--- src/rtl/spi_loader_pkg.sv ---
// ============================================================================
// Module : spi_loader_pkg
// Brief  : Shared opcodes, FSM states and constants for the SPI shader loader.
// Rev    : 1.0
// ============================================================================
`default_nettype none

package spi_loader_pkg;

    localparam int         CMD_W     = 8;
    localparam logic [3:0] STATUS_ID = 4'hA;

    typedef enum logic [1:0] {
        OP_WRITE  = 2'b00,
        OP_READ   = 2'b01,
        OP_CTRL   = 2'b10,
        OP_STATUS = 2'b11
    } opcode_e;

    typedef enum logic [2:0] {
        ST_IDLE   = 3'd0,
        ST_CMD    = 3'd1,
        ST_WRITE  = 3'd2,
        ST_READ   = 3'd3,
        ST_CTRL   = 3'd4,
        ST_STATUS = 3'd5,
        ST_DONE   = 3'd6
    } state_e;

endpackage

`default_nettype wire

--- src/rtl/spi_sync_edge.sv ---
// ============================================================================
// Module : spi_sync_edge
// Brief  : 2-FF synchroniser with registered rise/fall pulses (3 clk latency).
// Rev    : 1.0
// ============================================================================
`default_nettype none

module spi_sync_edge #(
    parameter logic RST_VAL = 1'b0
) (
    input  logic clk,
    input  logic rst_n,
    input  logic din_i,
    output logic level_o,
    output logic rise_o,
    output logic fall_o
);

    logic meta_q;
    logic sync_q;
    logic prev_q;
    logic rise_q;
    logic fall_q;

    // RST_VAL lets an idle-high pin (CS) come out of reset without a fake edge.
    always_ff @(posedge clk or negedge rst_n) begin
        if (!rst_n) begin
            meta_q <= RST_VAL;
            sync_q <= RST_VAL;
            prev_q <= RST_VAL;
            rise_q <= 1'b0;
            fall_q <= 1'b0;
        end else begin
            meta_q <= din_i;
            sync_q <= meta_q;
            prev_q <= sync_q;
            rise_q <= sync_q & ~prev_q;
            fall_q <= ~sync_q & prev_q;
        end
    end

    assign level_o = sync_q;
    assign rise_o  = rise_q;
    assign fall_o  = fall_q;

endmodule

`default_nettype wire

--- src/rtl/spi_shader_loader.sv ---
// ============================================================================
// Module : spi_shader_loader
// Brief  : SPI mode-0 slave loading/reading shader memory plus control bits.
//          Readback (READ/STATUS, MISO) is built only with SPI_READBACK_EN.
// Rev    : 1.0
// ============================================================================
`default_nettype none

module spi_shader_loader
    import spi_loader_pkg::*;
#(
    parameter  int INSTR_W = 8,
    parameter  int DEPTH   = 16,
    localparam int ADDR_W  = $clog2(DEPTH)
) (
    input  logic               clk,
    input  logic               rst_n,
    input  logic               spi_cs,
    input  logic               spi_sclk,
    input  logic               spi_mosi,
    output logic               spi_miso,
    output logic               spi_miso_oe,
    output logic               mem_we,
    output logic [ADDR_W-1:0]  mem_addr,
    output logic [INSTR_W-1:0] mem_wdata,
    output logic [ADDR_W-1:0]  mem_raddr,
    input  logic [INSTR_W-1:0] mem_rdata,
    output logic               ctrl_mode,
    output logic               ctrl_pause,
    output logic               loading
);

    localparam int BCW = $clog2(INSTR_W);

    logic cs_lvl, cs_rise, cs_fall;
    logic sclk_lvl, sclk_rise, sclk_fall;
    logic mosi_s, mosi_rise, mosi_fall;

    spi_sync_edge #(.RST_VAL(1'b1)) u_cs_sync (
        .clk(clk), .rst_n(rst_n), .din_i(spi_cs),
        .level_o(cs_lvl), .rise_o(cs_rise), .fall_o(cs_fall)
    );
    spi_sync_edge #(.RST_VAL(1'b0)) u_sclk_sync (
        .clk(clk), .rst_n(rst_n), .din_i(spi_sclk),
        .level_o(sclk_lvl), .rise_o(sclk_rise), .fall_o(sclk_fall)
    );
    spi_sync_edge #(.RST_VAL(1'b0)) u_mosi_sync (
        .clk(clk), .rst_n(rst_n), .din_i(spi_mosi),
        .level_o(mosi_s), .rise_o(mosi_rise), .fall_o(mosi_fall)
    );

    state_e             state_q;
    logic [BCW-1:0]     bitcnt_q;
    logic [INSTR_W-1:0] shift_q;
    logic [ADDR_W-1:0]  addr_q;
    logic               mem_we_q;
    logic [ADDR_W-1:0]  mem_addr_q;
    logic [INSTR_W-1:0] mem_wdata_q;
    logic               ctrl_mode_q;
    logic               ctrl_pause_q;
    logic               loading_q;

    logic [INSTR_W-1:0] w_shift_nxt;
    logic               w_last_word;
    logic               w_last_byte;

    assign w_shift_nxt = {shift_q[INSTR_W-2:0], mosi_s};
    assign w_last_word = (bitcnt_q == BCW'(INSTR_W - 1));
    assign w_last_byte = (bitcnt_q == BCW'(CMD_W - 1));

`ifdef SPI_READBACK_EN
    logic [ADDR_W-1:0]  raddr_q;
    logic [1:0]         rd_pipe_q;
    logic [INSTR_W-1:0] rd_data_q;
    logic [INSTR_W-1:0] rd_shift_q;
    logic               load_pend_q;
    logic [INSTR_W-1:0] w_status;

    assign w_status = INSTR_W'({STATUS_ID, 2'b00, ctrl_pause_q, ctrl_mode_q}) << (INSTR_W - CMD_W);
`endif

    always_ff @(posedge clk or negedge rst_n) begin
        if (!rst_n) begin
            state_q      <= ST_IDLE;
            bitcnt_q     <= '0;
            shift_q      <= '0;
            addr_q       <= '0;
            mem_we_q     <= 1'b0;
            mem_addr_q   <= '0;
            mem_wdata_q  <= '0;
            ctrl_mode_q  <= 1'b0;
            ctrl_pause_q <= 1'b0;
            loading_q    <= 1'b0;
`ifdef SPI_READBACK_EN
            raddr_q      <= '0;
            rd_pipe_q    <= '0;
            rd_data_q    <= '0;
            rd_shift_q   <= '0;
            load_pend_q  <= 1'b0;
`endif
        end else begin
            mem_we_q  <= 1'b0;
            loading_q <= (state_q == ST_WRITE);
`ifdef SPI_READBACK_EN
            // Memory read has one clk of latency after mem_raddr is driven.
            rd_pipe_q <= {rd_pipe_q[0], 1'b0};
            if (rd_pipe_q[1]) begin
                rd_data_q <= mem_rdata;
            end
`endif
            if (cs_rise) begin
                state_q  <= ST_IDLE;
                bitcnt_q <= '0;
                shift_q  <= '0;
`ifdef SPI_READBACK_EN
                rd_shift_q  <= '0;
                load_pend_q <= 1'b0;
`endif
            end else begin
`ifdef SPI_READBACK_EN
                if ((state_q == ST_READ || state_q == ST_STATUS) && sclk_fall) begin
                    if (load_pend_q) begin
                        rd_shift_q  <= rd_data_q;
                        load_pend_q <= 1'b0;
                    end else begin
                        rd_shift_q <= {rd_shift_q[INSTR_W-2:0], 1'b0};
                    end
                end
`endif
                case (state_q)
                    ST_IDLE: begin
                        if (cs_fall) begin
                            state_q  <= ST_CMD;
                            bitcnt_q <= '0;
                            shift_q  <= '0;
                        end
                    end
                    ST_CMD: begin
                        if (sclk_rise) begin
                            shift_q  <= w_shift_nxt;
                            bitcnt_q <= w_last_byte ? '0 : bitcnt_q + 1'b1;
                            if (w_last_byte) begin
                                addr_q <= w_shift_nxt[ADDR_W-1:0];
                                case (opcode_e'(w_shift_nxt[7:6]))
                                    OP_WRITE: state_q <= ST_WRITE;
                                    OP_CTRL:  state_q <= ST_CTRL;
`ifdef SPI_READBACK_EN
                                    OP_READ: begin
                                        state_q     <= ST_READ;
                                        raddr_q     <= w_shift_nxt[ADDR_W-1:0];
                                        rd_pipe_q   <= {rd_pipe_q[0], 1'b1};
                                        load_pend_q <= 1'b1;
                                    end
                                    OP_STATUS: begin
                                        state_q     <= ST_STATUS;
                                        rd_data_q   <= w_status;
                                        load_pend_q <= 1'b1;
                                    end
`endif
                                    default: state_q <= ST_DONE;
                                endcase
                            end
                        end
                    end
                    ST_WRITE: begin
                        if (sclk_rise) begin
                            shift_q  <= w_shift_nxt;
                            bitcnt_q <= w_last_word ? '0 : bitcnt_q + 1'b1;
                            if (w_last_word) begin
                                mem_we_q    <= 1'b1;
                                mem_addr_q  <= addr_q;
                                mem_wdata_q <= w_shift_nxt;
                                addr_q      <= addr_q + 1'b1;
                            end
                        end
                    end
                    ST_CTRL: begin
                        if (sclk_rise) begin
                            shift_q  <= w_shift_nxt;
                            bitcnt_q <= w_last_byte ? '0 : bitcnt_q + 1'b1;
                            if (w_last_byte) begin
                                ctrl_mode_q  <= w_shift_nxt[0];
                                ctrl_pause_q <= w_shift_nxt[1];
                                state_q      <= ST_DONE;
                            end
                        end
                    end
`ifdef SPI_READBACK_EN
                    ST_READ: begin
                        if (sclk_rise) begin
                            bitcnt_q <= w_last_word ? '0 : bitcnt_q + 1'b1;
                            if (w_last_word) begin
                                addr_q      <= addr_q + 1'b1;
                                raddr_q     <= addr_q + 1'b1;
                                rd_pipe_q   <= {rd_pipe_q[0], 1'b1};
                                load_pend_q <= 1'b1;
                            end
                        end
                    end
                    ST_STATUS: begin
                        if (sclk_rise) begin
                            bitcnt_q <= w_last_byte ? '0 : bitcnt_q + 1'b1;
                            if (w_last_byte) begin
                                state_q <= ST_DONE;
                            end
                        end
                    end
`endif
                    default: ;
                endcase
            end
        end
    end

    assign mem_we     = mem_we_q;
    assign mem_addr   = mem_addr_q;
    assign mem_wdata  = mem_wdata_q;
    assign ctrl_mode  = ctrl_mode_q;
    assign ctrl_pause = ctrl_pause_q;
    assign loading    = loading_q;

    logic w_unused;
    assign w_unused = ^{sclk_lvl, mosi_rise, mosi_fall, shift_q[INSTR_W-1]};

`ifdef SPI_READBACK_EN
    assign spi_miso    = rd_shift_q[INSTR_W-1] & (state_q == ST_READ || state_q == ST_STATUS);
    assign spi_miso_oe = ~cs_lvl;
    assign mem_raddr   = raddr_q;
`else
    logic w_unused_rb;
    assign w_unused_rb = ^{mem_rdata, cs_lvl};
    assign spi_miso    = 1'b0;
    assign spi_miso_oe = 1'b0;
    assign mem_raddr   = '0;
`endif

endmodule

`default_nettype wire

--- config.mk ---
export PLATFORM = asap7
export DESIGN_NAME = spi_shader_loader
export DESIGN_NICKNAME = d
export VERILOG_FILES = /design/src/rtl/spi_loader_pkg.sv /design/src/rtl/spi_sync_edge.sv /design/src/rtl/spi_shader_loader.sv
export SDC_FILE = /design/constraint.sdc
export NUM_CORES = 1
export LEC_CHECK = 0
export ABC_AREA = 0
export BUFFER_PORTS_ARGS = -buffer_cell BUFx2_ASAP7_75t_R
export CORE_ASPECT_RATIO = 0.75
export CORE_MARGIN = 2
export CORE_UTILIZATION = 60
export CORNER = BC
export CTS_CLUSTER_DIAMETER = 25
export CTS_CLUSTER_SIZE = 28
export DETAILED_ROUTE_END_ITERATION = 8
export PLACE_DENSITY = 0.84
export SETUP_SLACK_MARGIN = 5.0
export SLEW_MARGIN = 30
export SYNTH_ARGS = -nofsm -noshare
export SYNTH_HDL_FRONTEND = slang
export SYNTH_HIERARCHICAL = 1
export SYNTH_MINIMUM_KEEP_SIZE = 0
export SYNTH_SLANG_ARGS = --single-unit
--- constraint.sdc ---
# times in ps, capacitances in fF
create_clock -name clk -period 410 [get_ports clk]
set_input_delay 41 -clock clk [delete_from_list [all_inputs] [get_ports clk]]
set_output_delay 41 -clock clk [all_outputs]
set_load 10 [all_outputs]
--- asap7_excerpts/config.mk ---
# From asap7/config.mk (excerpt)
# The design's config.mk overrides what is set with ?=.
export DONT_USE_CELLS          = *x1p*_ASAP7* *xp*_ASAP7*
export DONT_USE_CELLS          += SDF* ICG*
export IO_PLACER_H             ?= M4
export IO_PLACER_V             ?= M5
export MIN_ROUTING_LAYER       ?= M2
export MIN_CLK_ROUTING_LAYER   ?= M4
export MAX_ROUTING_LAYER       ?= M7
--- asap7_excerpts/tech.lef ---
# From asap7/lef/asap7_tech_1x_201209.lef (excerpt)
LAYER M2
  TYPE ROUTING ;
  DIRECTION HORIZONTAL ;
  WIDTH 0.018 ;
  PITCH 0.045 0.036 ;
END M2
LAYER M3
  TYPE ROUTING ;
  DIRECTION VERTICAL ;
  PITCH 0.036 ;
  WIDTH 0.018 ;
END M3
LAYER M4
  TYPE ROUTING ;
  DIRECTION HORIZONTAL ;
  PITCH 0.048 ;
  WIDTH 0.024 ;
END M4
LAYER M5
  TYPE ROUTING ;
  DIRECTION VERTICAL ;
  PITCH 0.048 ;
  WIDTH 0.024 ;
END M5
LAYER M6
  TYPE ROUTING ;
  DIRECTION HORIZONTAL ;
  PITCH 0.064 ;
  WIDTH 0.032 ;
END M6
LAYER M7
  TYPE ROUTING ;
  DIRECTION VERTICAL ;
  PITCH 0.064 ;
  WIDTH 0.032 ;
  TYPE ROUTING ;
  DIRECTION VERTICAL ;
END M7
# From asap7/lef/asap7sc7p5t_28_R_1x_220121a.lef (excerpt)
SITE asap7sc7p5t
  CLASS CORE ;
  SIZE 0.054 BY 0.270 ;
END asap7sc7p5t
--- asap7_excerpts/setRC.tcl ---
# From asap7/setRC.tcl (excerpt)
# kohm/um and fF/um, for estimates until the routed wires are extracted.
set_layer_rc -layer M2 -resistance 4.62311E-02 -capacitance 1.84542E-01
set_layer_rc -layer M3 -resistance 3.63251E-02 -capacitance 1.53955E-01
set_layer_rc -layer M4 -resistance 2.03083E-02 -capacitance 1.89434E-01
set_layer_rc -layer M5 -resistance 1.93005E-02 -capacitance 1.71593E-01
set_layer_rc -layer M6 -resistance 1.18619E-02 -capacitance 1.76146E-01
set_layer_rc -layer M7 -resistance 1.25311E-02 -capacitance 1.47030E-01
set_wire_rc -signal -resistance 3.23151E-02 -capacitance 1.73323E-01
set_wire_rc -clock -resistance 5.13971E-02 -capacitance 1.44549E-01
--- asap7_excerpts/cells.lib ---
/* Parts of the Liberty data used for synthesis and timing (excerpt, values as in the source). It
   holds, for a selection of cell families, the type with the most total area after synthesis (run
   1). It also covers part of the worst setup path after layout (run 1). Delay tables are given for
   some arcs of that path, cut to the rows and columns near its slews and loads. Where several
   tables fit an arc's edges, the slowest sets its delay; tables that set no delay on this path are
   left out. The other tables are samples, cut to their first index points. All files have the units
   and conditions of the first. Everything else is left out. */
/* asap7/lib/NLDM/asap7sc7p5t_AO_RVT_FF_nldm_211120.lib.gz */
library (asap7sc7p5t_AO_RVT_FF_nldm_211120) {
  delay_model : table_lookup;
  capacitive_load_unit (1,ff);
  leakage_power_unit : "1pW";
  time_unit : "1ps";
  voltage_unit : "1V";
  nom_temperature : 0;
  nom_voltage : 0.77;
  operating_conditions (PVT_0P77V_0C) {
    process : 1;
    temperature : 0;
    voltage : 0.77;
  }
  lu_table_template (delay_template_7x7_x1) {
    variable_1 : input_net_transition;
    variable_2 : total_output_net_capacitance;
  }
  cell (AO211x2_ASAP7_75t_R) {
    area : 0.23328;
    pin (Y) {
      direction : output;
      function : "(A1 * A2) + (B) + (C)";
      max_capacitance : 92.16;
      timing () {
        related_pin : "A1";
        timing_sense : positive_unate;
        timing_type : combinational;
        cell_rise (delay_template_7x7_x1) {
          index_1 ("40, 80");
          index_2 ("1.44, 2.88");
          values ( \
            "30.0757, 32.8025", \
            "37.5559, 40.2999" \
          );
        }
      }
    }
    pin (A1) {
      direction : input;
      capacitance : 0.99904;
    }
    pin (A2) {
      direction : input;
      capacitance : 0.946684;
    }
    pin (B) {
      direction : input;
      capacitance : 0.903784;
    }
    pin (C) {
      direction : input;
      capacitance : 0.944065;
    }
  }
}
/* asap7/lib/NLDM/asap7sc7p5t_INVBUF_RVT_FF_nldm_220122.lib.gz */
library (asap7sc7p5t_INVBUF_RVT_FF_nldm_211120) {
  cell (INVx1_ASAP7_75t_R) {
    area : 0.04374;
    leakage_power () {
      value : 32.6162;
    }
    pin (Y) {
      direction : output;
      function : "!A";
      max_capacitance : 46.08;
    }
    pin (A) {
      direction : input;
      capacitance : 0.683716;
    }
  }
}
/* asap7/lib/NLDM/asap7sc7p5t_OA_RVT_FF_nldm_211120.lib.gz */
library (asap7sc7p5t_OA_RVT_FF_nldm_211120) {
  lu_table_template (delay_template_7x7_x1) {
    variable_1 : input_net_transition;
    variable_2 : total_output_net_capacitance;
  }
  cell (OA211x2_ASAP7_75t_R) {
    area : 0.11664;
    leakage_power () {
      value : 109.87;
    }
    pin (Y) {
      direction : output;
      function : "(A1 * B * C) + (A2 * B * C)";
      max_capacitance : 92.16;
      timing () {
        related_pin : "C";
        timing_sense : positive_unate;
        timing_type : combinational;
        when : "(A1 * A2 * B)";
        cell_fall (delay_template_7x7_x1) {
          index_1 ("80, 160");
          index_2 ("5.76, 11.52");
          values ( \
            "59.0118, 66.8086", \
            "77.2663, 85.5249" \
          );
        }
      }
    }
    pin (A1) {
      direction : input;
      capacitance : 0.541166;
    }
    pin (A2) {
      direction : input;
      capacitance : 0.570419;
    }
    pin (B) {
      direction : input;
      capacitance : 0.437017;
    }
    pin (C) {
      direction : input;
      capacitance : 0.447261;
    }
  }
  cell (OAI21x1_ASAP7_75t_R) {
    area : 0.11664;
    pin (Y) {
      direction : output;
      function : "(!A1 * !A2) + (!B)";
      max_capacitance : 46.08;
      timing () {
        related_pin : "A1";
        timing_sense : negative_unate;
        timing_type : combinational;
        cell_rise (delay_template_7x7_x1) {
          index_1 ("20, 40");
          index_2 ("5.76, 11.52, 23.04");
          values ( \
            "25.3339, 39.8842, 68.9281", \
            "31.831, 46.4458, 75.3441" \
          );
        }
      }
    }
    pin (A1) {
      direction : input;
      capacitance : 1.23921;
    }
    pin (A2) {
      direction : input;
      capacitance : 1.07892;
    }
    pin (B) {
      direction : input;
      capacitance : 1.37889;
    }
  }
}
/* asap7/lib/NLDM/asap7sc7p5t_SEQ_RVT_FF_nldm_220123.lib */
library (asap7sc7p5t_SEQ_RVT_FF_nldm_220123) {
  lu_table_template (delay_template_7x7) {
    variable_1 : input_net_transition;
    variable_2 : total_output_net_capacitance;
  }
  power_lut_template (passive_power_template_7x1) {
    variable_1 : input_transition_time;
  }
  cell (DFFASRHQNx1_ASAP7_75t_R) {
    area : 0.37908;
    leakage_power () {
      value : 190.671;
    }
    pin (QN) {
      direction : output;
      function : "IQN";
      max_capacitance : 46.08;
      timing () {
        related_pin : "CLK";
        timing_sense : non_unate;
        timing_type : rising_edge;
        cell_fall (delay_template_7x7) {
          index_1 ("20, 40");
          index_2 ("11.52, 23.04");
          values ( \
            "76.2625, 103.966", \
            "80.4174, 108.155" \
          );
        }
      }
    }
    pin (CLK) {
      direction : input;
      capacitance : 0.503152;
      internal_power () {
        when : "(!D * !RESETN * !SETN * !QN)";
        rise_power (passive_power_template_7x1) {
          index_1 ("5, 10");
          values ( \
            "0.3345, 0.32966" \
          );
        }
      }
    }
    pin (D) {
      direction : input;
      capacitance : 0.623429;
    }
    pin (RESETN) {
      direction : input;
      capacitance : 0.802909;
    }
    pin (SETN) {
      direction : input;
      capacitance : 1.16446;
    }
    ff (IQN,IQNN) {
      clear : "!SETN";
      clocked_on : "CLK";
      next_state : "!D";
      preset : "!RESETN";
    }
  }
}
# ---- The excerpt's cells in the synthesized netlist (run 1)
# cell count total_area_um2
set synth_cells_by_type {}
lappend synth_cells_by_type {DFFASRHQNx1 48 18.196}
lappend synth_cells_by_type {OA211x2 17 1.983}
lappend synth_cells_by_type {INVx1 42 1.837}
lappend synth_cells_by_type {AO211x2 2 0.467}
lappend synth_cells_by_type {OAI21x1 3 0.350}
lappend synth_cells_by_type {{other types (28)} 124 12.466}
lappend synth_cells_by_type {{all cells} 236 35.298}

# ---- Cell delays on the worst setup path of the routed design (run 1)
# Loads are pin plus wire capacitance. Wire resistance can move a delay away from a plain table lookup.
dict set report layout_path_start {
  path_kind {register to register}
  launch_clk_at_ps 39.7
}
# cell arc edges input_wire_delay_ps input_transition_ps load_fF arc_delay_ps t_out_ps
set layout_arcs {}
lappend layout_arcs {DFFASRHQNx1 CLK->QN rise->fall 0.0 28.6 13.53 81.7 121.4}
lappend layout_arcs {OA211x2 C->Y fall->fall 2.9 81.4 8.31 62.3 186.6}
lappend layout_arcs {OAI21x1 A1->Y fall->rise 1.0 30.8 9.07 37.0 224.6}
lappend layout_arcs {AO211x2 A1->Y rise->rise 0.4 64.0 1.07 33.8 258.9}
dict set report layout_capture {
  arrival_time_ps 259.0
  required_ps 438.1
  path_slack_ps 179.1
}

==> results of run 1 <==
==> registers in the layout, summed over array words and instances, names as in the netlist <==
signal / cells
u_cs_sync/level_o: 1
u_cs_sync/rise_o: 1
ctrl_mode: 1
u_sclk_sync/prev_q: 1
u_cs_sync/prev_q: 1
ctrl_pause: 1
u_sclk_sync/level_o: 1
u_mosi_sync/level_o: 1
mem_we: 1
u_cs_sync/fall_o: 1
u_cs_sync/meta_q: 1
loading: 1
shift_q: 7
addr_q: 4
u_sclk_sync/meta_q: 1
u_mosi_sync/meta_q: 1
u_sclk_sync/rise_o: 1
mem_wdata: 8
state_q: 3
mem_addr: 4
bitcnt_q: 3
==> power groups by stage <==
stage	Combinational [uW]	Clock [uW]	Sequential, uW
4_1_cts	141	90.7	147
3_5_place_dp	140	0	151
5_1_grt	148	95.9	149
6_report	142	89.9	147
3_3_place_gp	138	0	151
2_1_floorplan	146	0	140
==> critical path: stages (launching register included) <==
cell         delay (ps)
DFFASRHQNx1          82
OA211x2              62
OAI21x1              37
AO211x2              34
==> metal layers <==
| layer | global-route usage [%] | vias to the layer above | routed length [um] |
|---|---|---|---|
| M7 | 0 | - | 0 |
| M6 | 0 | 0 | 0 |
| M5 | 0.7745 | 0 | 10 |
| M4 | 1.738 | 22 | 53 |
| M3 | 10.57 | 140 | 293 |
| M2 | 11.76 | 1238 | 202 |
| M1 | - | 805 | - |
==> layout make-up <==
| cell class | instances | area (um^2) |
|---|---|---|
| clock buffer | 7 | 0.6707 |
| clock inverter | 1 | 0.07290 |
| fill | 277 | 15.48 |
| inverter | 45 | 2.158 |
| multi-input combinational | 115 | 12.71 |
| sequential | 44 | 16.68 |
| tap | 46 | 1.341 |
| tie | 50 | 2.187 |
| timing repair buffer | 23 | 1.677 |
==> metrics by stage <==
stage               setup slack [ps]  hold slack (ps)
floorplan                      231.9            15.21
finish                         179.1            7.887
global route                   174.4            5.422
global placement               189.5            31.08
CTS                            182.0            8.037
detailed placement             187.6            32.45
==> path summary, 6_finish.rpt <==
kind	startpoint	end	slack, ps	depth (start not counted)
setup / recovery	state_q[0]$_DFFE_PN0P_	bitcnt_q[1]$_DFFE_PN0P_	179	3
hold / removal	spi_cs	u_cs_sync/meta_q$_DFF_PN1_	8	2
setup reg to reg	state_q[0]$_DFFE_PN0P_	bitcnt_q[1]$_DFFE_PN0P_	179	3
hold reg to reg	u_cs_sync/meta_q$_DFF_PN1_	u_cs_sync/level_o$_DFF_PN1_	33	1
max in group asynchronous	rst_n	u_cs_sync/meta_q$_DFF_PN1_	336	1
min in group asynchronous	rst_n	u_cs_sync/fall_o$_DFF_PN0_	20	1
==> repair_timing <==
| action | 4_1_cts | 5_1_grt |
|---|---|---|
| hold buffers | 3 | 0 |
| setup endpoints to repair | 0 | 0 |
| endpoints found under the hold margin | 3 | 0 |
==> impl_metrics.csv, run 1 <==
group,metric,value,unit
cts,cts_tree,"built",
floorplanning,initial_core_util,62.91,%
final_layout,insertedDiodeCount,0,
timing,slew_headroom,50.56,%
floorplanning,io_pins,35,
detailed_routing,drtIter0Drc,85,
worst_setup_path,start_kind,"flip-flop",
run_status,status,"complete, no violations",
power_and_ir_drop,internal_power,215.0,uW
power_and_ir_drop,p_per_area,10120,nW/um^2
place,gp_congestion,0.5549,
timing,setup_viol,0,
power_and_ir_drop,seq_power_share,38.8,%
worst_setup_path,cp_max_fo,13,
final_layout,drive_above_1_share,35.44,%
detailed_routing,antenna_left,0,
floorplanning,die_w,12.61,um
detailed_routing,post_drt_wl_per_cell,1.692,um
synthesis,syn_inst,226,
final_layout,nNetsFinal,297,
worst_setup_path,cp-end-kind,"flip-flop",
worst_setup_path,critical_path_required,438,ps
grt,grt_pass1_vias,1914,
power_and_ir_drop,combPwrFrac,37.5,%
power_and_ir_drop,clkPwrFrac,23.7,%
grt,grt_start_max_net_pins,45,
final_layout,design_area,37.50,um^2
cts,post-cts-setup-buffers,0,
detailed_routing,num_vias,2205,
power_and_ir_drop,ir_drop,3.552,mV
final_layout,fin_util,70.78,%
timing,finalClockSkew,4.302,ps
place,placed_area,36.54,um^2
timing,max_freq,4.331,GHz
power_and_ir_drop,p_switching,164.5,uW
final_layout,layout_common_cells,"DFFASRHQNx1, TIEHIx1, INVx1",
final_layout,finalNonFillerCells,331,
grt,grt_overflow,0,
detailed_routing,drc,0,
cts,cts_made_buffers,5,
grt,track_usage,5.135,%
floorplanning,fp.dieH,10.46,um
flow_run,maxCapViolations,0,
synthesis,synth_area,33.33,um^2
cts,cts-root-buf,"BUFx2",
cts,cts.sinks,44,
cts,post_cts_resized,0,
floorplanning,die_area,131.8,um^2
synthesis,avgSynthCellArea,0.1475,um^2
cts,clk_latency,40,ps
min_path,min_path_type,"primary input to flip-flop",
final_layout,area_delta_synth_final,12.51,%
detailed_routing,drt-vias-per-instance,6.662,
worst_setup_path,path_class,"flip-flop to flip-flop",
detailed_routing,drtPass1Iterations,3,
place,io_buffers,20,
floorplanning,num_rows,23,
timing,fin_crit_sh,56.31,%
detailed_routing,wl,560,um
timing,rsz0062_at_grt,"no",
cts,htreeDepth,2,
timing,report.final.slew_viol_count,0,
cts,clkTransAtPathRegs,30,ps
synthesis,ys_warn_count,35,
power_and_ir_drop,switching_share,43.34,%
power_and_ir_drop,finalPower,379.5,uW
place,hpwl,416.5,um
grt,grt_pass1_wl,917,um
power_and_ir_drop,p_leak,0.01808,uW
timing,tns,0,ps
timing,hold_viol_final,0,
timing,layout_min_cycle_time,230.9,ps
timing,tightest_slew,158.2,ps
cts,clock_path_buffers,2,
floorplanning,coreArea,52.98,um^2
worst_setup_path,cp.arrival,259,ps
place,dp_cells,320,
(Power assumes the default switching activity.)
==> run 2, diff against run 1 <==
--- a/config.mk
+++ b/config.mk
@@ -9,12 +9,12 @@
 export BUFFER_PORTS_ARGS = -buffer_cell BUFx2_ASAP7_75t_R
 export CORE_ASPECT_RATIO = 0.75
 export CORE_MARGIN = 2
-export CORE_UTILIZATION = 60
+export CORE_UTILIZATION = 52
 export CORNER = BC
 export CTS_CLUSTER_DIAMETER = 25
 export CTS_CLUSTER_SIZE = 28
 export DETAILED_ROUTE_END_ITERATION = 8
-export PLACE_DENSITY = 0.84
+export PLACE_DENSITY = 0.77
 export SETUP_SLACK_MARGIN = 5.0
 export SLEW_MARGIN = 30
 export SYNTH_ARGS = -nofsm -noshare
==> constraint.sdc (replaced) <==
# times in ps, capacitances in fF
create_clock -name clk -period 210 [get_ports clk]
set_input_delay 21 -clock clk [delete_from_list [all_inputs] [get_ports clk]]
set_output_delay 21 -clock clk [all_outputs]
set_load 10 [all_outputs]
==> run 2 against run 1 <==
  * Setup slack got worse by 160 ps
  * Clock skew fell by 0.50 ps
  * Sequential cell count is the same
  * Largest cell class unchanged
==> impl_metrics.csv, run 2 (synthesis gave the netlist of run 1 again) <==
group,metric,value,unit
floorplanning,fp.dieH,10.93,um
timing,tightest_slew,92.71,ps
power_and_ir_drop,p_leak,0.01905,uW
timing,hold_viol_final,0,
final_layout,regArea,16.68,um^2
final_layout,largest_reg_flops,8,
power_and_ir_drop,switching_share,42.92,%
final_layout,finalNonFillerCells,349,
cts,clock_path_buffers,2,
final_layout,drive_above_1_share,38.46,%
place,dp_cells,331,
place,gp_congestion,0.5672,
worst_setup_path,r2r_start,"state_q[2]$_DFFE_PN0P_",
power_and_ir_drop,p_per_area,19400,nW/um^2
worst_setup_path,cp_top_family,"compound AO/OA/AOI/OAI gates",
floorplanning,io_pins,35,
final_layout,insertedDiodeCount,0,
detailed_routing,wl,585,um
power_and_ir_drop,clkPwrFrac,21.9,%
grt,grt_pass1_vias,2045,
worst_setup_path,cp.arrival,223,ps
timing,tns,0,ps
cts,cts_tree,"built",
worst_setup_path,crit_start,"state_q[2]$_DFFE_PN0P_",
worst_setup_path,critPathBufInv,0,
worst_setup_path,max_stage_delay,67,ps
floorplanning,die_area,144.8,um^2
detailed_routing,drtIter0Drc,98,
cts,htreeDepth,2,
final_layout,fillers,355,
timing,setup_viol,0,
detailed_routing,drtPass1Iterations,2,
final_layout,multi_input_area,12.71,um^2
final_layout,area_delta_synth_final,16.05,%
power_and_ir_drop,internal_power,428.3,uW
grt,grt_start_max_net_pins,29,
floorplanning,die_w,13.24,um
place,dp_slack,20.63,ps
floorplanning,initial_core_util,53.79,%
cts,cts_made_buffers,5,
power_and_ir_drop,seq_power_share,35.9,%
timing,fin_hold_ws,2.279,ps
grt,track_usage,4.952,%
floorplanning,num_rows,25,
detailed_routing,drt-vias-per-instance,6.315,
final_layout,fin_util,62.42,%
run_status,status,"complete, no violations",
worst_setup_path,critical_path_required,238,ps
detailed_routing,antenna_left,0,
flow_run,maxCapViolations,0,
worst_setup_path,start_kind,"flip-flop",
timing,rsz0062_at_grt,"no",
worst_setup_path,cp-end-kind,"flip-flop",
power_and_ir_drop,p_switching,322.0,uW
detailed_routing,drc,0,
place,io_buffers,20,
cts,cts-root-buf,"BUFx2",
timing,fin_ws,14.38,ps
min_path,min_path_type,"primary input to async pin",
timing,max_freq,5.112,GHz
worst_setup_path,cp_max_fo,11,
timing,report.final.slew_viol_count,0,
timing,layout_min_cycle_time,195.6,ps
power_and_ir_drop,ir_drop,5.502,mV
timing,finalClockSkew,3.799,ps
detailed_routing,post_drt_wl_per_cell,1.676,um
worst_setup_path,cp_cell_sequence,"NAND2x1 > OA211x2 > OAI21x1 > AO211x2",
grt,grt_pass1_wl,961,um
final_layout,nNetsFinal,311,
timing,slew_headroom,71.03,%
worst_setup_path,path_class,"flip-flop to flip-flop",
grt,grt_overflow,0,
timing,fin_crit_sh,93.15,%
detailed_routing,num_vias,2204,
power_and_ir_drop,combPwrFrac,42.2,%
cts,clkTransAtPathRegs,28,ps
final_layout,layout_common_cells,"DFFASRHQNx1, TIEHIx1, INVx1",
place,hpwl,445.5,um
cts,cts.sinks,44,
worst_setup_path,critPathSlowestCell,"DFFASRHQNx1",
floorplanning,coreArea,61.97,um^2
cts,clk_latency,40,ps
run 2: cell types whose count changed in the layout (fill, tap and decap cells not counted), sizes merged:
cell / previous run / this run
INV: 46 / 45
BUF: 30 / 45
run 2: metal layers:
| layer | vias up | global-route usage [%] | wire [um] |
|---|---|---|---|
| M1 | 833 | - | - |
| M2 | 1235 | 11.59 | 239 |
| M3 | 117 | 9.675 | 284 |
| M4 | 19 | 1.806 | 50 |
| M5 | 0 | 0.9736 | 10 |
| M6 | 0 | 0 | 0 |
| M7 | - | 0 | 0 |
run 2: area by class of cell:
| type | count | share of cell area, % |
|---|---|---|
| timing repair buffer | 37 | 7.237 |
| tap | 50 | 3.769 |
| inverter | 45 | 5.579 |
| multi-input combinational | 115 | 32.87 |
| tie | 50 | 5.654 |
| clock buffer | 8 | 1.772 |
| sequential | 44 | 43.12 |
run 2: final timing paths:
kind,end,slack (ps),depth (start not counted)
setup reg to reg,bitcnt_q[2]$_DFFE_PN0P_,14,4
hold reg to reg,u_cs_sync/level_o$_DFF_PN1_,32,1
hold / removal,ctrl_pause$_DFFE_PN0P_,2,2
max in group asynchronous,u_sclk_sync/level_o$_DFF_PN0_,143,3
min in group clk,u_mosi_sync/meta_q$_DFF_PN0_,12,4
setup / recovery,bitcnt_q[2]$_DFFE_PN0P_,14,4
run 2: worst register-to-register path, stage by stage, from the launching register on:
cell         delay, ps
DFFASRHQNx1         67
NAND2x1              9
OA211x2             38
OAI21x1             36
AO211x2             34
run 2: timing repair:
| action | CTS | global route |
|---|---|---|
| hold buffers | 10 | 0 |
| resized for setup | 0 | 0 |
| setup buffers | 0 | 0 |
| endpoints found under the hold margin | 27 | 0 |
run 2: power by group through the flow:
stage	Sequential [uW]	Clock, uW	Combinational, uW
finish	269	164	317
global route	272	175	330
CTS	269	165	315
detailed placement	276	0	310
global placement	274	0	307
floorplan	273	0	284
run 2: per-stage QoR:
stage / total power [uW] / instance area [um^2]
6_report: 750.3 / 38.68
3_5_place_dp: 586.1 / 37.27
4_1_cts: 749.2 / 38.68
5_1_grt: 776.0 / 38.68
3_3_place_gp: 581.2 / 37.27
2_1_floorplan: 557.5 / 35.30
==> run 3, diff against run 2 <==
--- a/config.mk
+++ b/config.mk
@@ -9,12 +9,12 @@
 export BUFFER_PORTS_ARGS = -buffer_cell BUFx2_ASAP7_75t_R
 export CORE_ASPECT_RATIO = 0.75
 export CORE_MARGIN = 2
-export CORE_UTILIZATION = 52
+export CORE_UTILIZATION = 60
 export CORNER = BC
 export CTS_CLUSTER_DIAMETER = 25
 export CTS_CLUSTER_SIZE = 28
 export DETAILED_ROUTE_END_ITERATION = 8
-export PLACE_DENSITY = 0.77
+export PLACE_DENSITY = 0.84
 export SETUP_SLACK_MARGIN = 5.0
 export SLEW_MARGIN = 30
 export SYNTH_ARGS = -nofsm -noshare
==> constraint.sdc (replaced) <==
# times in ps, capacitances in fF
create_clock -name clk -period 230 [get_ports clk]
set_input_delay 23 -clock clk [delete_from_list [all_inputs] [get_ports clk]]
set_output_delay 23 -clock clk [all_outputs]
set_load 10 [all_outputs]
==> run 3 against run 2 <==
  * Non-clock buffer count decreased by 7
  * Die area down 9.0%
  * Sequential cell count is the same
  * Maximum frequency is 6.0% lower
  * Clock skew decreased by 0.68 ps
  * Sequential power down 7.4%
  * Total power decreased by 10%
  * Register-to-register slack better by 7 ps
  * Setup slack improved by 7.4 ps
  * First-iteration DRC count is 11% lower
==> impl_metrics.csv, run 3 (synthesis gave the netlist of run 1 again) <==
group,metric,value,unit
detailed_routing,wl_m4,50,um
final_layout,largest_reg_flops,8,
place,dp_cells,323,
timing,fin_hold_ws,3.385,ps
power_and_ir_drop,ir_drop,6.577,mV
flow_run,maxCapViolations,0,
worst_setup_path,cp.arrival,235,ps
cts,clkTransAtPathRegs,27,ps
final_layout,layout_common_cells,"DFFASRHQNx1, TIEHIx1, INVx1",
cts,clk_latency,40,ps
final_layout,nNetsFinal,304,
floorplanning,num_rows,23,
grt,grt_pass1_wl,918,um
timing,slew_headroom,53.75,%
final_layout,insertedDiodeCount,0,
detailed_routing,route.m3.wl,289,um
floorplanning,die_area,131.8,um^2
floorplanning,initial_core_util,62.91,%
grt,grt_start_max_net_pins,45,
min_path,min_path_type,"primary input to flip-flop",
timing,rsz0062_at_grt,"no",
cts,cts_tree,"built",
timing,fin_crit_sh,90.52,%
timing,layout_min_cycle_time,208.2,ps
timing,setup_viol,0,
timing,hold_viol_final,0,
final_layout,finalNonFillerCells,338,
run_status,status,"complete, no violations",
floorplanning,fp.dieH,10.46,um
power_and_ir_drop,p_leak,0.01853,uW
worst_setup_path,cp_max_fo,11,
detailed_routing,wl,569,um
floorplanning,coreArea,52.98,um^2
detailed_routing,drc,0,
cts,cts.sinks,44,
worst_setup_path,ff2ff_setup_slack,22,ps
grt,grt_pass1_vias,1937,
worst_setup_path,cp-end-kind,"flip-flop",
detailed_routing,drtIter0Drc,87,
grt,grt_overflow,0,
timing,tns,0,ps
place,gp_congestion,0.5491,
timing,max_freq,4.803,GHz
cts,htreeDepth,2,
worst_setup_path,critical_path_required,257,ps
final_layout,fin_util,71.71,%
final_layout,drive_above_1_share,36.99,%
cts,cts-root-buf,"BUFx2",
detailed_routing,m2Wirelength,214,um
final_layout,fillers,279,
timing,report.final.slew_viol_count,0,
worst_setup_path,start_kind,"flip-flop",
place,io_buffers,20,
timing,tightest_slew,148.0,ps
detailed_routing,post_drt_wl_per_cell,1.683,um
timing,finalClockSkew,3.117,ps
detailed_routing,drtPass1Iterations,4,
cts,clock_path_buffers,2,
place,hpwl,413.6,um
final_layout,area_delta_synth_final,14.00,%
worst_setup_path,path_class,"flip-flop to flip-flop",
floorplanning,die_w,12.61,um
grt,track_usage,5.235,%
cts,cts_made_buffers,5,
floorplanning,io_pins,35,
detailed_routing,antenna_left,0,
power_and_ir_drop,finalPower,672.2,uW
detailed_routing,num_vias,2200,
power_and_ir_drop,p_per_area,17690,nW/um^2
detailed_routing,drt-vias-per-instance,6.509,
[run 3: changes by cell type in the layout (fill, tap and decap cells not counted), sizes merged]
cell and delta:
BUF -7
[run 3: through the flow]
stage | setup slack, ps | instance area (um^2)
floorplan | 51.93 | 35.30
global placement | 32.66 | 36.80
detailed placement | 29.74 | 36.80
CTS | 25.55 | 37.92
global route | 16.66 | 38.00
finish | 21.80 | 38.00
[run 3: worst max-delay path, stage by stage, from the launching register on]
cell,delay (ps)
DFFASRHQNx1,73
NAND2x1,9
OA211x2,38
OAI21x1,37
AO211x2,34
[run 3: final cells by class]
| cell class | instances | area (um^2) | share of cell area, % |
|---|---|---|---|
| Inverter | 45 | 2.158 | 5.679 |
| Clock buffer | 8 | 0.6853 | 1.804 |
| Sequential cell | 44 | 16.68 | 43.90 |
| Timing Repair Buffer | 30 | 2.231 | 5.871 |
| Tie cell | 50 | 2.187 | 5.756 |
| Tap cell | 46 | 1.341 | 3.530 |
| Multi-Input combinational cell | 115 | 12.71 | 33.46 |
[run 3: per-layer routing]
metal  up-vias  GRT usage [%]  part of all wire [%]
M7           -              0                     0
M6           0              0                  0.53
M5           3          1.363                   1.9
M4          21          1.561                   8.8
M3         137          10.62                    51
M2        1220          11.87                    38
M1         819              -                     -
[run 3: path summary, 6_finish.rpt]
path                                            endpoint                          from  depth (start not counted)
min in group asynchronous   u_mosi_sync/meta_q$_DFF_PN0_                         rst_n                          1
hold reg to reg            u_mosi_sync/level_o$_DFF_PN0_  u_mosi_sync/meta_q$_DFF_PN0_                          1
hold / removal              u_mosi_sync/meta_q$_DFF_PN0_                      spi_mosi                          3
max in group asynchronous     u_cs_sync/prev_q$_DFF_PN1_                         rst_n                          1
setup reg to reg                 bitcnt_q[2]$_DFFE_PN0P_        state_q[2]$_DFFE_PN0P_                          4
setup / recovery                 bitcnt_q[2]$_DFFE_PN0P_        state_q[2]$_DFFE_PN0P_                          4
[run 3: timing repair]
item                       4_1_cts  5_1_grt
setup endpoints to repair        0        0
setup buffers                    0        0
hold buffers                     6        1
resized for setup                0        0
hold endpoints to repair         3        1
[run 3: report_power, final]
| part | leakage (uW) | total, uW | internal [uW] | switching [uW] |
|---|---|---|---|---|
| Sequential | 0.00461 | 249 | 219 | 29.9 |
| Combinational | 0.0135 | 277 | 104 | 173 |
| Clock | 0.000457 | 147 | 60.0 | 87.2 |
| Total | 0.0185 | 672 | 382 | 290 |
